$ cat config.mk
export PLATFORM = asap7
export DESIGN_NAME = four_step_seq_flat
export DESIGN_NICKNAME = d
export VERILOG_FILES = /design/src/rtl/four_step_seq_if.sv /design/src/rtl/four_step_seq.sv /design/src/flat_wrapper.sv
export SDC_FILE = /design/constraint.sdc
export NUM_CORES = 1
export LEC_CHECK = 0
export BUFFER_PORTS_ARGS = -buffer_cell BUFx4_ASAP7_75t_R
export CORE_MARGIN = 2
export CORE_UTILIZATION = 40
export CORNER = TC
export DETAILED_ROUTE_END_ITERATION = 8
export GPL_ROUTABILITY_DRIVEN = 0
export HOLD_SLACK_MARGIN = 5.0
export SKIP_LAST_GASP = 1
export SYNTH_ARGS = -nofsm -noshare
export SYNTH_HDL_FRONTEND = slang
export SYNTH_SLANG_ARGS = --single-unit
export TNS_END_PERCENT = 20
$ cat constraint.sdc
# times in ps, capacitances in fF
create_clock -name clk -period 250 [get_ports clk]
set_input_delay 0 -clock clk [delete_from_list [all_inputs] [get_ports clk]]
set_output_delay 0 -clock clk [all_outputs]
set_load 2 [all_outputs]
$ cat src/rtl/four_step_seq_if.sv
// Switch-vector command/drive bundle for the four-step commutation sequencer.
// The controller side is the master; the sequencer is the slave.
interface four_step_seq_if #(
  parameter int N_PH = 3
);
  localparam int W = 2 * N_PH;

  logic [W-1:0] vnew;
  logic         dir;
  logic         mode;
  logic [W-1:0] vout;
  logic         busy;
  logic         done;

  modport master (output vnew, dir, mode, input  vout, busy, done);
  modport slave  (input  vnew, dir, mode, output vout, busy, done);
endinterface

$ cat src/rtl/four_step_seq.sv
// Four-step commutation sequencer for bidirectional switch pairs (even bit = forward,
// odd bit = reverse). Walks three current-sign-dependent patterns between vectors.
module four_step_seq #(
  parameter int              N_PH      = 3,
  parameter int              DWELL     = 2,
  parameter logic [2*N_PH-1:0] RESET_VEC = 6'b000011
) (
  input  logic           clk,
  input  logic           rst,
  four_step_seq_if.slave bus
);
  localparam int W  = 2 * N_PH;
  localparam int CW = $clog2(DWELL + 1);

  localparam logic [W-1:0]  EVEN_MASK = {N_PH{2'b01}};
  localparam logic [W-1:0]  ODD_MASK  = {N_PH{2'b10}};
  localparam logic [CW-1:0] CNT_LOAD  = CW'(DWELL - 1);

  typedef enum logic [1:0] {
    IDLE = 2'd0,
    S1   = 2'd1,
    S2   = 2'd2,
    S3   = 2'd3
  } state_t;

  state_t         st;
  logic [W-1:0]   vcur;
  logic [W-1:0]   tgt;
  logic [W-1:0]   m;
  logic [W-1:0]   vout_q;
  logic [CW-1:0]  cnt;
  logic           busy_q;
  logic           done_q;
  logic [W-1:0]   dir_mask;

  // Positive current flows through the forward devices, so those are the ones kept on.
  assign dir_mask = bus.dir ? EVEN_MASK : ODD_MASK;

  // NOTE: all state below uses non-blocking assignments so every register samples
  // pre-edge values; mixing in blocking writes would create ordering-dependent logic.
  always_ff @(posedge clk) begin
    if (rst) begin
      st     <= IDLE;
      vcur   <= RESET_VEC;
      vout_q <= RESET_VEC;
      tgt    <= RESET_VEC;
      m      <= '0;
      cnt    <= '0;
      busy_q <= 1'b0;
      done_q <= 1'b0;
    end else begin
      done_q <= 1'b0;
      case (st)
        IDLE: begin
          vout_q <= vcur;
          busy_q <= 1'b0;
          if (bus.vnew != vcur) begin
            if (bus.mode) begin
              vcur   <= bus.vnew;
              vout_q <= bus.vnew;
              done_q <= 1'b1;
            end else begin
              tgt    <= bus.vnew;
              m      <= dir_mask;
              vout_q <= vcur & dir_mask;
              cnt    <= CNT_LOAD;
              busy_q <= 1'b1;
              st     <= S1;
            end
          end
        end
        S1: begin
          if (cnt == '0) begin
            vout_q <= (vcur & m) | (tgt & m);
            cnt    <= CNT_LOAD;
            st     <= S2;
          end else begin
            cnt <= cnt - 1'b1;
          end
        end
        S2: begin
          if (cnt == '0) begin
            vout_q <= tgt & m;
            cnt    <= CNT_LOAD;
            st     <= S3;
          end else begin
            cnt <= cnt - 1'b1;
          end
        end
        S3: begin
          if (cnt == '0) begin
            vout_q <= tgt;
            vcur   <= tgt;
            done_q <= 1'b1;
            busy_q <= 1'b0;
            st     <= IDLE;
          end else begin
            cnt <= cnt - 1'b1;
          end
        end
        default: begin
          st     <= IDLE;
          vout_q <= vcur;
          busy_q <= 1'b0;
        end
      endcase
    end
  end

  assign bus.vout = vout_q;
  assign bus.busy = busy_q;
  assign bus.done = done_q;
endmodule
$ cat src/flat_wrapper.sv
// flat-port wrapper written by rule: the top's interface ports become plain ports
module four_step_seq_flat 
#(
  parameter int              N_PH      = 3,
  parameter int              DWELL     = 2,
  parameter logic [2*N_PH-1:0] RESET_VEC = 6'b000011
)
  (clk, rst, bus_vnew, bus_dir, bus_mode, bus_vout, bus_busy, bus_done);
  four_step_seq_if #(.N_PH(N_PH)) bus_i ();
  input  logic clk;
  input  logic rst;
  input wire logic [$bits(bus_i.vnew)-1:0] bus_vnew;
  input wire logic [$bits(bus_i.dir)-1:0] bus_dir;
  input wire logic [$bits(bus_i.mode)-1:0] bus_mode;
  output wire logic [$bits(bus_i.vout)-1:0] bus_vout;
  output wire logic [$bits(bus_i.busy)-1:0] bus_busy;
  output wire logic [$bits(bus_i.done)-1:0] bus_done;
  assign bus_i.vnew = bus_vnew;
  assign bus_i.dir = bus_dir;
  assign bus_i.mode = bus_mode;
  assign bus_vout = bus_i.vout;
  assign bus_busy = bus_i.busy;
  assign bus_done = bus_i.done;
  four_step_seq #(.N_PH(N_PH), .DWELL(DWELL), .RESET_VEC(RESET_VEC)) u_core (.clk(clk), .rst(rst), .bus(bus_i));
endmodule
Word level (Yosys, flattened, before mapping)
Cells that the tools add are included.
W data, S select, Z words.
{ "op_classes": {"addsub": 1, "eq_ne": 11, "n_mux": 27, "bitwise_logic": 5, "reduce_logical": 10} }
{ "ops": {"columns": ["op", "n"], "rows": [
  ["$mux W6", 8],
  ["$pmux W6 S4", 1],
  ["$and A6 B6 Y6", 3],
  ["$mux W2", 7],
  ["$pmux W6 S2", 1],
  ["$reduce_and A3 Y1", 3],
  ["$ne A2 B1 Y1 const B", 4],
  ["$pmux W2 S4", 1],
  ["$mux W1", 6],
  ["$ne A2 B2 Y1 const B", 3],
  ["$ne A6 B6 Y1", 1],
  ["$or A6 B6 Y6", 1],
  ["$pmux W2 S3", 1],
  ["$reduce_and A5 Y1", 1],
  ["$eq A2 B2 Y1 const B", 2],
  ["$logic_not A2 Y1", 2],
  ["$pmux W1 S2", 2],
  ["$reduce_and A4 Y1", 1],
  ["$eq A2 B1 Y1 const B", 1],
  ["$reduce_and A2 Y1", 1],
  ["$reduce_bool A2 Y1", 1],
  ["$reduce_or A2 Y1", 1],
  ["$sub A2 B1 Y2 const B", 1],
  ["$not A1 Y1", 1]
]} }
{ "word_totals": {"register_bits": 30, "input_bits": 10, "output_inout_bits": 8, "word_cells": 62} }

Logic depth before layout (Yosys ltp)
Gate-level depths: netlist of run 1.
{ "logic_depth": {"word_depth": 5, "ltp_mapped": 8, "ltp_nobuf": 5} }

Worst setup path before layout of run 1
No wires, ideal clock.
{ "synth_path": {"path_type": "reg2reg", "startpoint": "register u_core.vcur[1]", "endpoint": "register u_core.m[4]", "setup_time_ps": 6.8, "arrival_ps": 253.7, "slack_ps": -10.5, "stages_incl_launch_ff": 8, "period_less_slack_ps": 260.5, "path_cell_list": "DFFHQNx1 > OR2x6 > AND5x2 > AO21x1 > BUFx6f > BUFx12f > NAND2x2 > OA211x2"} }
{ "synth_via": {"elab_chain_len": 2} }
{ "synth_rtl": {"columns": ["item", "line_no", "text"], "rows": [
  ["start: declaration", "four_step_seq.sv:27", "logic [W-1:0] vcur;"],
  ["start signal: assignment", "four_step_seq.sv:59", "vcur <= bus.vnew;"],
  ["start signal: assignment", "four_step_seq.sv:93", "vcur <= tgt;"],
  ["$ne A6 B6 Y1", "four_step_seq.sv:57", "if (bus.vnew != vcur) begin"],
  ["$reduce_and A3 Y1 (no source line)", null, null],
  ["end signal: assignment", "four_step_seq.sv:64", "m <= dir_mask;"],
  ["end: declaration", "four_step_seq.sv:29", "logic [W-1:0] m;"]
]} }
No other way between the ends.
A chain may end at the register's enable or synchronous reset.

Worst setup path after layout of run 1
{ "layout_path": {"startpoint": "register u_core.vcur[1]", "endpoint": "register u_core.vout_q[4], in the netlist u_core.bus.vout[4]"} }
{ "layout_via": {"elab_chain_len": 3} }
{ "layout_rtl": {"columns": ["item", "line_no", "text"], "rows": [
  ["$ne A6 B6 Y1", "four_step_seq.sv:57", null],
  ["$mux W6", "four_step_seq.sv:57", null],
  ["$pmux W6 S4", "four_step_seq.sv:53", "case (st)"],
  ["end signal: assignment", "four_step_seq.sv:55", "vout_q <= vcur;"],
  ["end signal: assignment", "four_step_seq.sv:60", "vout_q <= bus.vnew;"],
  ["end signal: assignment", "four_step_seq.sv:65", "vout_q <= vcur & dir_mask;"],
  ["end: declaration", "four_step_seq.sv:30", "logic [W-1:0] vout_q;"]
]} }
No other way between the ends.

==> results by group, run 1 <==
Synth
  • Number of distinct library cells after synthesis: 32
  • Synthesized netlist net count: 198
  • Sequential area share after synthesis: 31.5%
  • Total number of yosys warnings: 1
  • Synth Register Bits: 26
  • Post-synthesis cell count: 188
  • Total standard cell area after synthesis: 24.1 µm²
  • Synthesized area per cell: 0.128 µm²

Outcome
  • Violations in the final reports: setup timing
  • Result of the run: finished with violations

Placed design
  • Cell area reported after detailed placement: 27.8 µm²
  • Count of port buffers added during placement: 17
  • Half-perimeter wire length of the detailed placement result: 388 µm

Global routing
  • Largest net degree at the start of global routing: 19
  • GRT Overall Usage: 4.62%
  • Routing layer with the top usage in global route: M2
  • Aggregate global routing overflow: 0
  • Via count of the first global-routing pass: 1,718
  • Global-route wire length before repair: 840 µm
  • Grt M3 use: 8.92%
  • M2 capacity usage during global routing: 11.0%
  • Global-route M4 utilization: 1.16%

Critical path
  • Type of the worst setup path: reg2reg
  • Required time of the worst setup path: 291 ps
  • Kind of end point of the critical path: flip-flop
  • Critical R2R Launch: u_core.vcur[1]
  • FF-to-FF path depth: 6
  • Reg2reg end: u_core.bus.vout[4]
  • CP Max Fanout: 6
  • Critical Path Start Type: flip-flop
  • Reg-to-reg setup timing slack: -3 ps
  • Endpoint arrival time on the critical path: 293 ps

Detailed routing
  • DRC viols: 0
  • Total via count after detailed routing: 1,879
  • Total Wirelength: 527 µm
  • Antenna violation net count after detailed routing: 0
  • Initial detailed-routing violation count: 23
  • Per-cell routed wire length: 1.83 µm
  • TritonRoute pass-1 iters: 3
  • Average vias per placed instance: 6.52

Floorplan
  • Number of placed I/O pins: 18
  • Core area: 58.0 µm²
  • Die X-Extent: 11.8 µm
  • Initial Utilization: 41.5%
  • Height of the die: 11.8 µm
  • Total die area: 138 µm²
  • Site Rows: 28

Worst hold path
  • Hold depth: 4
  • Hold/Removal Path Class: in2reg
  • Worst Hold End: u_core.bus.done
  • Beginning of the worst hold path: rst

Layout
  • Count of filler cells inserted in the layout: 328
  • # diodes: 0
  • Core occupancy in the finished layout: 51.2%
  • Most used cells in the layout excluding fill and tap cells: DFFHQNx1_ASAP7_75t_R (26), INVx1_ASAP7_75t_R (24), BUFx2_ASAP7_75t_R (19), NAND2x1_ASAP7_75t_R (18), BUFx4_ASAP7_75t_R (17)
  • Post-route cell area: 29.7 µm²
  • Leading cell type in the layout, fill and taps excluded: DFFHQNx1_ASAP7_75t_R
  • Area growth from synthesis to layout: 23.1%
  • NumNets Final: 243
  • Area used by sequential logic in the layout: 7.58 µm²
  • Multi-input gate area in the final layout: 14.3 µm²
  • Fraction of final layout cells with drive strength greater than 1: 42.2%

Clock tree
  • Buffers from clock root to sink, at most: 2
  • Clock tree from TritonCTS: built
  • Clock root buffer master: BUFx2_ASAP7_75t_R
  • Clock latency at the later pin of the worst-skew pair: 53 ps
  • CTS H-Tree Depth: 1
  • Num CTS Buffers: 3
  • Clock sink count: 26
  • Clock input transition at the sequential cells of the worst setup and hold paths: 49 ps

Power
  • Leak Pwr: 25.1 nW
  • Total power of the final layout: 0.444 mW
  • Worst IR Drop VDD: 2.98 mV
  • Pwr/cell area: 15,000 nW/µm²

Timing
  • Setup repair after global routing missed its margin: true
  • Final-report max-slew violation count: 0
  • Worst hold margin: 7.95 ps
  • Finish-stage setup viols: 5
  • Worst slew pin tran: 118 ps
  • Crit share post-route: 101%
  • Fin. Hold Viols: 0
  • Worst Skew: 7.05 ps
  • Max-slew headroom at the worst pin: 63.0%
  • Maximum clock rate: 3960 MHz
  • Shortest period the worst path allows: 253 ps
  • Slack of the critical path: -2.72 ps
  • Setup TNS: -7.72 ps

Flow run
  • Total of max-cap violations: 0
cells by family (layout without fill, tap and decap cells):
group | Yosys count | in the layout | synth area share [%]
XOR/XNOR | 4 | 4 | 2.91
buffers and inverters | 36 | 80 | 9.26
adder cells (fa/ha/maj) | 2 | 2 | 1.09
AO/OA/AOI/OAI | 54 | 54 | 28.7
flip-flops | 26 | 26 | 31.5
AND/OR/NAND/NOR | 66 | 66 | 26.6
cell type report:
type / instances / share of cell area [%]
repair buffers: 51 / 15.9
flip-flops and latches: 26 / 25.6
well taps: 56 / 5.51
inverters: 25 / 3.74
clock buffers: 4 / 1.13
multi-input cells: 126 / 48.2
metal layers:
layer	routed length (µm)	vias up
M1	-	749
M2	218	1020
M3	247	94
M4	44	16
M5	17	0
M6	0	0
M7	0	-
metrics by stage:
| stage | worst slack [ps] | std cells |
|---|---|---|
| detailed placement | -5.53 | 264 |
| global placement | 0.150 | 264 |
| CTS | -1.99 | 287 |
| global route | -6.98 | 288 |
| finish | -2.72 | 288 |
| floorplan | -8.44 | 188 |
registers in the layout, summed over array words and instances, names as in the netlist:
signal	count
u_core.bus.busy	1
u_core.bus.done	1
u_core.bus.vout	6
u_core.cnt	2
u_core.m	2
u_core.st	2
u_core.tgt	6
u_core.vcur	6
worst max-delay path, cell delays in order (launching register included):
cell                  delay (ps)
DFFHQNx1_ASAP7_75t_R          68
OR2x6_ASAP7_75t_R             32
AND5x2_ASAP7_75t_R            32
BUFx6f_ASAP7_75t_R            20
NAND2x1_ASAP7_75t_R           25
AND3x1_ASAP7_75t_R            34
OA31x2_ASAP7_75t_R            29
how the worst max path moves through the flow:
stage                               from                 end  slack [ps]
after floorplan           u_core.vcur[0]         u_core.m[4]          -8
after detailed placement  u_core.vcur[3]       u_core.cnt[1]          -6
final                     u_core.vcur[1]  u_core.bus.vout[4]          -3
after global placement    u_core.vcur[3]       u_core.cnt[1]         0.2
after global routing      u_core.vcur[1]  u_core.bus.vout[4]          -7
after CTS                 u_core.vcur[3]       u_core.cnt[1]          -2
cell usage after synthesis:
master / instances / share of area, %
OR4x1_ASAP7_75t_R: 6 / 2.5
XNOR2x1_ASAP7_75t_R: 1 / 0.73
AND2x2_ASAP7_75t_R: 4 / 1.5
OAI21x1_ASAP7_75t_R: 2 / 0.97
OA211x2_ASAP7_75t_R: 12 / 5.8
NAND2x1_ASAP7_75t_R: 18 / 6.5
NAND2x2_ASAP7_75t_R: 1 / 0.61
AND3x1_ASAP7_75t_R: 14 / 5.1
NOR2x1_ASAP7_75t_R: 7 / 2.5
BUFx6f_ASAP7_75t_R: 2 / 1.2
BUFx12f_ASAP7_75t_R: 1 / 1.1
OA31x2_ASAP7_75t_R: 2 / 1.8
AO21x2_ASAP7_75t_R: 1 / 0.42
AOI21x1_ASAP7_75t_R: 4 / 1.9
INVx1_ASAP7_75t_R: 25 / 4.5
AND5x2_ASAP7_75t_R: 1 / 1.2
OA21x2_ASAP7_75t_R: 12 / 5.1
AO22x1_ASAP7_75t_R: 1 / 0.54
AO32x1_ASAP7_75t_R: 1 / 0.48
AND4x2_ASAP7_75t_R: 2 / 0.97
AO21x1_ASAP7_75t_R: 9 / 3.3
AND4x1_ASAP7_75t_R: 3 / 1.3
OR3x1_ASAP7_75t_R: 6 / 2.2
BUFx2_ASAP7_75t_R: 8 / 2.4
AOI221x1_ASAP7_75t_R: 9 / 7.6
OR2x6_ASAP7_75t_R: 1 / 0.73
XOR2x1_ASAP7_75t_R: 3 / 2.2
OR2x4_ASAP7_75t_R: 2 / 0.97
MAJx2_ASAP7_75t_R: 2 / 1.1
AOI211x1_ASAP7_75t_R: 1 / 0.73
DFFHQNx1_ASAP7_75t_R: 26 / 31
OR4x2_ASAP7_75t_R: 1 / 0.48
power by group:
part	internal (mW)	switching [mW]	leakage [nW]
Combinational	0.107	0.101	18.9
Clock	0.0198	0.0388	0.341
Sequential	0.158	0.0193	5.83
Total	0.285	0.159	25.1
timing repair:
| action | CTS | global route |
|---|---|---|
| setup buffers | 3 | 1 |
| hold buffers | 15 | 0 |
| endpoints found under the hold margin | 21 | 0 |
| endpoints found under the setup margin | 9 | 18 |
| pin swaps | 2 | 4 |
| gates resized for setup | 1 | 1 |
| cloned | 1 | 0 |
Note: power is estimated with default switching activity, not from simulation.
==> run 2: changes to the inputs <==
ABC_AREA = 1   (was unset)
CORE_UTILIZATION = 30   (was 40)
==> run 2 against run 1 <==
Net effect: the run ends with hold timing, setup timing unresolved; combinational power increased by 120%; die area increased by 30%; cell count increased by 20%; total power increased by 67%; clock power increased by 1%.
==> results by group, run 2 <==
Outcome
  • Result of the run: finished with violations
  • Violations in the final reports: hold timing, setup timing

Floorplan
  • Height of the die: 13.4 µm (+14%)
  • Die X-Extent: 13.4 µm (+14%)
  • Total die area: 180 µm² (+30%)
  • Core area: 85.8 µm² (+48%)
  • Initial Utilization: 30.9% (-11 points)
  • Site Rows: 34 (+21%)
  • Number of placed I/O pins: 18 (unchanged)

Timing
  • Final-report max-slew violation count: 0 (unchanged)
  • Finish-stage setup viols: 1 (-4)
  • Slack of the critical path: -2.26 ps (+0.454 ps)
  • Shortest period the worst path allows: 252 ps (-0.454 ps)
  • Setup repair after global routing missed its margin: true
  • Max-slew headroom at the worst pin: 71.9% (+8.9 points)
  • Maximum clock rate: 3960 MHz (+0.18%)
  • Crit share post-route: 101% (-0.18 points)
  • Worst Skew: 6.04 ps (-1.01 ps)
  • Worst hold margin: -23.4 ps (-31.3 ps)
  • Worst slew pin tran: 90.0 ps (-28.5 ps)
  • Fin. Hold Viols: 12 (+12)

Synth
  • Sequential area share after synthesis: 28.6% (-2.9 points)
  • Most area-consuming cells after synthesis: DFFHQNx1_ASAP7_75t_R (29%), AOI21x1_ASAP7_75t_R (8.4%), AO21x1_ASAP7_75t_R (7.6%)
  • Synthesized area per cell: 0.120 µm² (-6.4%)
  • Share of Yosys cell area claimed by the top area cell type: 28.6% (-2.9 points)
  • Number of distinct library cells after synthesis: 25 (-22%)
  • Post-synthesis cell count: 221 (+18%)
  • Combinational family with the most area after synthesis: compound AO/OA/AOI/OAI gates
  • Total number of yosys warnings: 1 (unchanged)
  • Post-synth top flop: DFFHQNx1_ASAP7_75t_R
  • Synthesized-area fraction occupied by adder cells: 0% (-1.1 points)
  • Cell with the most instances after synthesis: INVx1_ASAP7_75t_R
  • Parity-gate share of the synthesized area counting xor and xnor cells: 7.87% (+5.0 points)
  • Most instantiated cells after synthesis: INVx1_ASAP7_75t_R (37), DFFHQNx1_ASAP7_75t_R (26), AO21x1_ASAP7_75t_R (23), NOR2x1_ASAP7_75t_R (23), AOI21x1_ASAP7_75t_R (19)
  • Synth Register Bits: 26 (unchanged)
  • Synthesized netlist net count: 231 (+17%)
  • Simple-gate area share of the yosys netlist: 25.0% (-1.5 points)
  • Synth async-reset ratio: 0% (unchanged)
  • Total standard cell area after synthesis: 26.5 µm² (+10%)
  • Cell taking the most area after synthesis: DFFHQNx1_ASAP7_75t_R
  • Fraction of the mapped netlist area in compound gates: 29.1% (+0.41 points)

Layout
  • Count of filler cells inserted in the layout: 467 (+42%)
  • NumNets Final: 288 (+19%)
  • Area growth from synthesis to layout: 25.6%
  • Fraction of final layout cells with drive strength greater than 1: 35.7% (-6.5 points)
  • Multi-input gate area in the final layout: 16.5 µm² (+16%)
  • # diodes: 0 (unchanged)
  • Area used by sequential logic in the layout: 7.58 µm² (unchanged)
  • Most used cells in the layout excluding fill and tap cells: INVx1_ASAP7_75t_R (37), DFFHQNx1_ASAP7_75t_R (26), NOR2x1_ASAP7_75t_R (23), AO21x1_ASAP7_75t_R (23), BUFx2_ASAP7_75t_R (22)
  • Final std cells w/o fill: 345 (+20%)
  • Leading cell type in the layout, fill and taps excluded: INVx1_ASAP7_75t_R

Worst hold path
  • Beginning of the worst hold path: rst
  • Hold depth: 2 (-2)
  • Hold/Removal Path Class: in2reg
  • Worst Hold End: u_core.cnt[0]

Detailed routing
  • Total Wirelength: 545 µm (+3.4%)
  • Total via count after detailed routing: 1,950 (+3.8%)
  • DRC viols: 0 (unchanged)
  • Initial detailed-routing violation count: 33 (+43%)
  • TritonRoute pass-1 iters: 3 (unchanged)
  • Average vias per placed instance: 5.65 (-13%)
  • Antenna violation net count after detailed routing: 0 (unchanged)
  • Per-cell routed wire length: 1.58 µm (-14%)

Placed design
  • Worst setup slack after placement: 0.606 ps (+6.13 ps)
  • Count of port buffers added during placement: 17 (unchanged)
  • Half-perimeter wire length of the detailed placement result: 427 µm (+9.9%)
  • Placed insts: 317 (+20%)

Clock tree
  • CTS H-Tree Depth: 1 (unchanged)
  • Num CTS Buffers: 3 (unchanged)
  • Post-cts repair resize count: 0 (-1)
  • Clock tree from TritonCTS: built
  • Clock sink count: 26 (unchanged)
  • Cts-stage hold buffer count: 19 (+4)
  • Clock latency at the later pin of the worst-skew pair: 53 ps (about the same)
  • Clock root buffer master: BUFx2_ASAP7_75t_R
  • Clock input transition at the sequential cells of the worst setup and hold paths: 49 ps (about the same)
  • Buffers from clock root to sink, at most: 2 (unchanged)

Global routing
  • M2 capacity usage during global routing: 8.71% (-2.3 points)
  • Global-route wire length before repair: 902 µm (+7.4%)
  • Routing layer with the top usage in global route: M2
  • Via count of the first global-routing pass: 1,955 (+14%)
  • Aggregate global routing overflow: 0 (unchanged)
  • Largest net degree at the start of global routing: 20 (+1)
  • Global-route M4 utilization: 0.926% (-0.24 points)
  • Grt M3 use: 7.94% (-0.97 points)
  • GRT Overall Usage: 3.82% (-0.80 points)

Power
  • Total power of the final layout: 0.741 mW (+67%)
  • Worst IR Drop VDD: 4.15 mV (+40%)
  • Leak Pwr: 27.1 nW (+8.1%)
  • Pwr/cell area: 22,300 nW/µm² (+49%)

Critical path
  • Kind of end point of the critical path: flip-flop
  • Critical Path Start Type: flip-flop
  • Type of the worst setup path: reg2reg
  • CP Max Fanout: 8 (+2)
  • FF-to-FF path depth: 7 (+1)
  • Reg-to-reg setup timing slack: -2 ps (about the same)
  • Endpoint arrival time on the critical path: 289 ps (-4 ps)
  • Required time of the worst setup path: 287 ps (-4 ps)
  • Critical R2R Launch: u_core.vcur[2]
  • Reg2reg end: u_core.st[0]

Flow run
  • Total of max-cap violations: 0 (unchanged)
## run 2: logic make-up after synthesis
group / Yosys count
xor+xnor: 13
compound gates: 70
buf+inv: 45
flops: 26
simple gates: 67
## run 2: how the worst max path moves through the flow
stage,depth (start not counted),endpoint,slack [ps],startpoint
after detailed placement,7,u_core.tgt[5],0.6,u_core.vcur[4]
after floorplan,7,u_core.st[0],0.1,u_core.st[1]
after global placement,7,u_core.tgt[5],3,u_core.vcur[4]
after CTS,7,u_core.st[0],-1,u_core.vcur[3]
after global routing,7,u_core.vcur[1],-9,u_core.st[0]
final,7,u_core.st[0],-2,u_core.vcur[2]
## run 2: what timing repair did
item                                    CTS  global route
endpoints found under the hold margin    22            12
endpoints found under the setup margin    5            16
pin swaps                                 1             0
setup buffers                             2             2
gates cloned                              1             0
## run 2: through the flow
| step | setup TNS, ps | hold WS, ps | utilization (%) | cell area (µm²) |
|---|---|---|---|---|
| finish | -2.26 | -23.4 | 38.8 | 33.3 |
| global route | -57.4 | -24.5 | 38.8 | 33.3 |
| CTS | -1.13 | -23.5 | 38.6 | 33.1 |
| detailed placement | 0 | 40.1 | 36.3 | 31.1 |
| global placement | 0 | 40.2 | 36.3 | 31.1 |
| floorplan | 0 | 8.41 | - | 26.5 |
## run 2: report_power, final
group / internal [mW] / leakage, nW / total, mW / switching, mW
logic: 0.215 / 20.9 / 0.455 / 0.240
clock network: 0.0198 / 0.341 / 0.0593 / 0.0395
registers: 0.198 / 5.85 / 0.227 / 0.0289
total: 0.433 / 27.1 / 0.741 / 0.308
## run 2: area by class of cell
cell class              count  area share, %
repair buffers             59           15.8
clock buffers               4           1.01
inverters                  37           4.86
flip-flops and latches     26           22.8
multi-input cells         151           49.6
well taps                  68           5.96
## run 2: per-layer routing
| metal | routed length (µm) | up-vias |
|---|---|---|
| M6 | 0 | 0 |
| M1 | - | 820 |
| M5 | 11 | 0 |
| M7 | 0 | - |
| M2 | 230 | 1052 |
| M3 | 268 | 67 |
| M4 | 35 | 11 |
## run 2: worst max-delay path, stage by stage, from the launching register on
cell and delay [ps]:
DFFHQNx1_ASAP7_75t_R 64, XNOR2x2_ASAP7_75t_R 35, NOR2x2_ASAP7_75t_R 14, NAND3x2_ASAP7_75t_R 20, BUFx6f_ASAP7_75t_R 24, NAND2x1_ASAP7_75t_R 30, AO21x1_ASAP7_75t_R 34, AOI21x1_ASAP7_75t_R 12
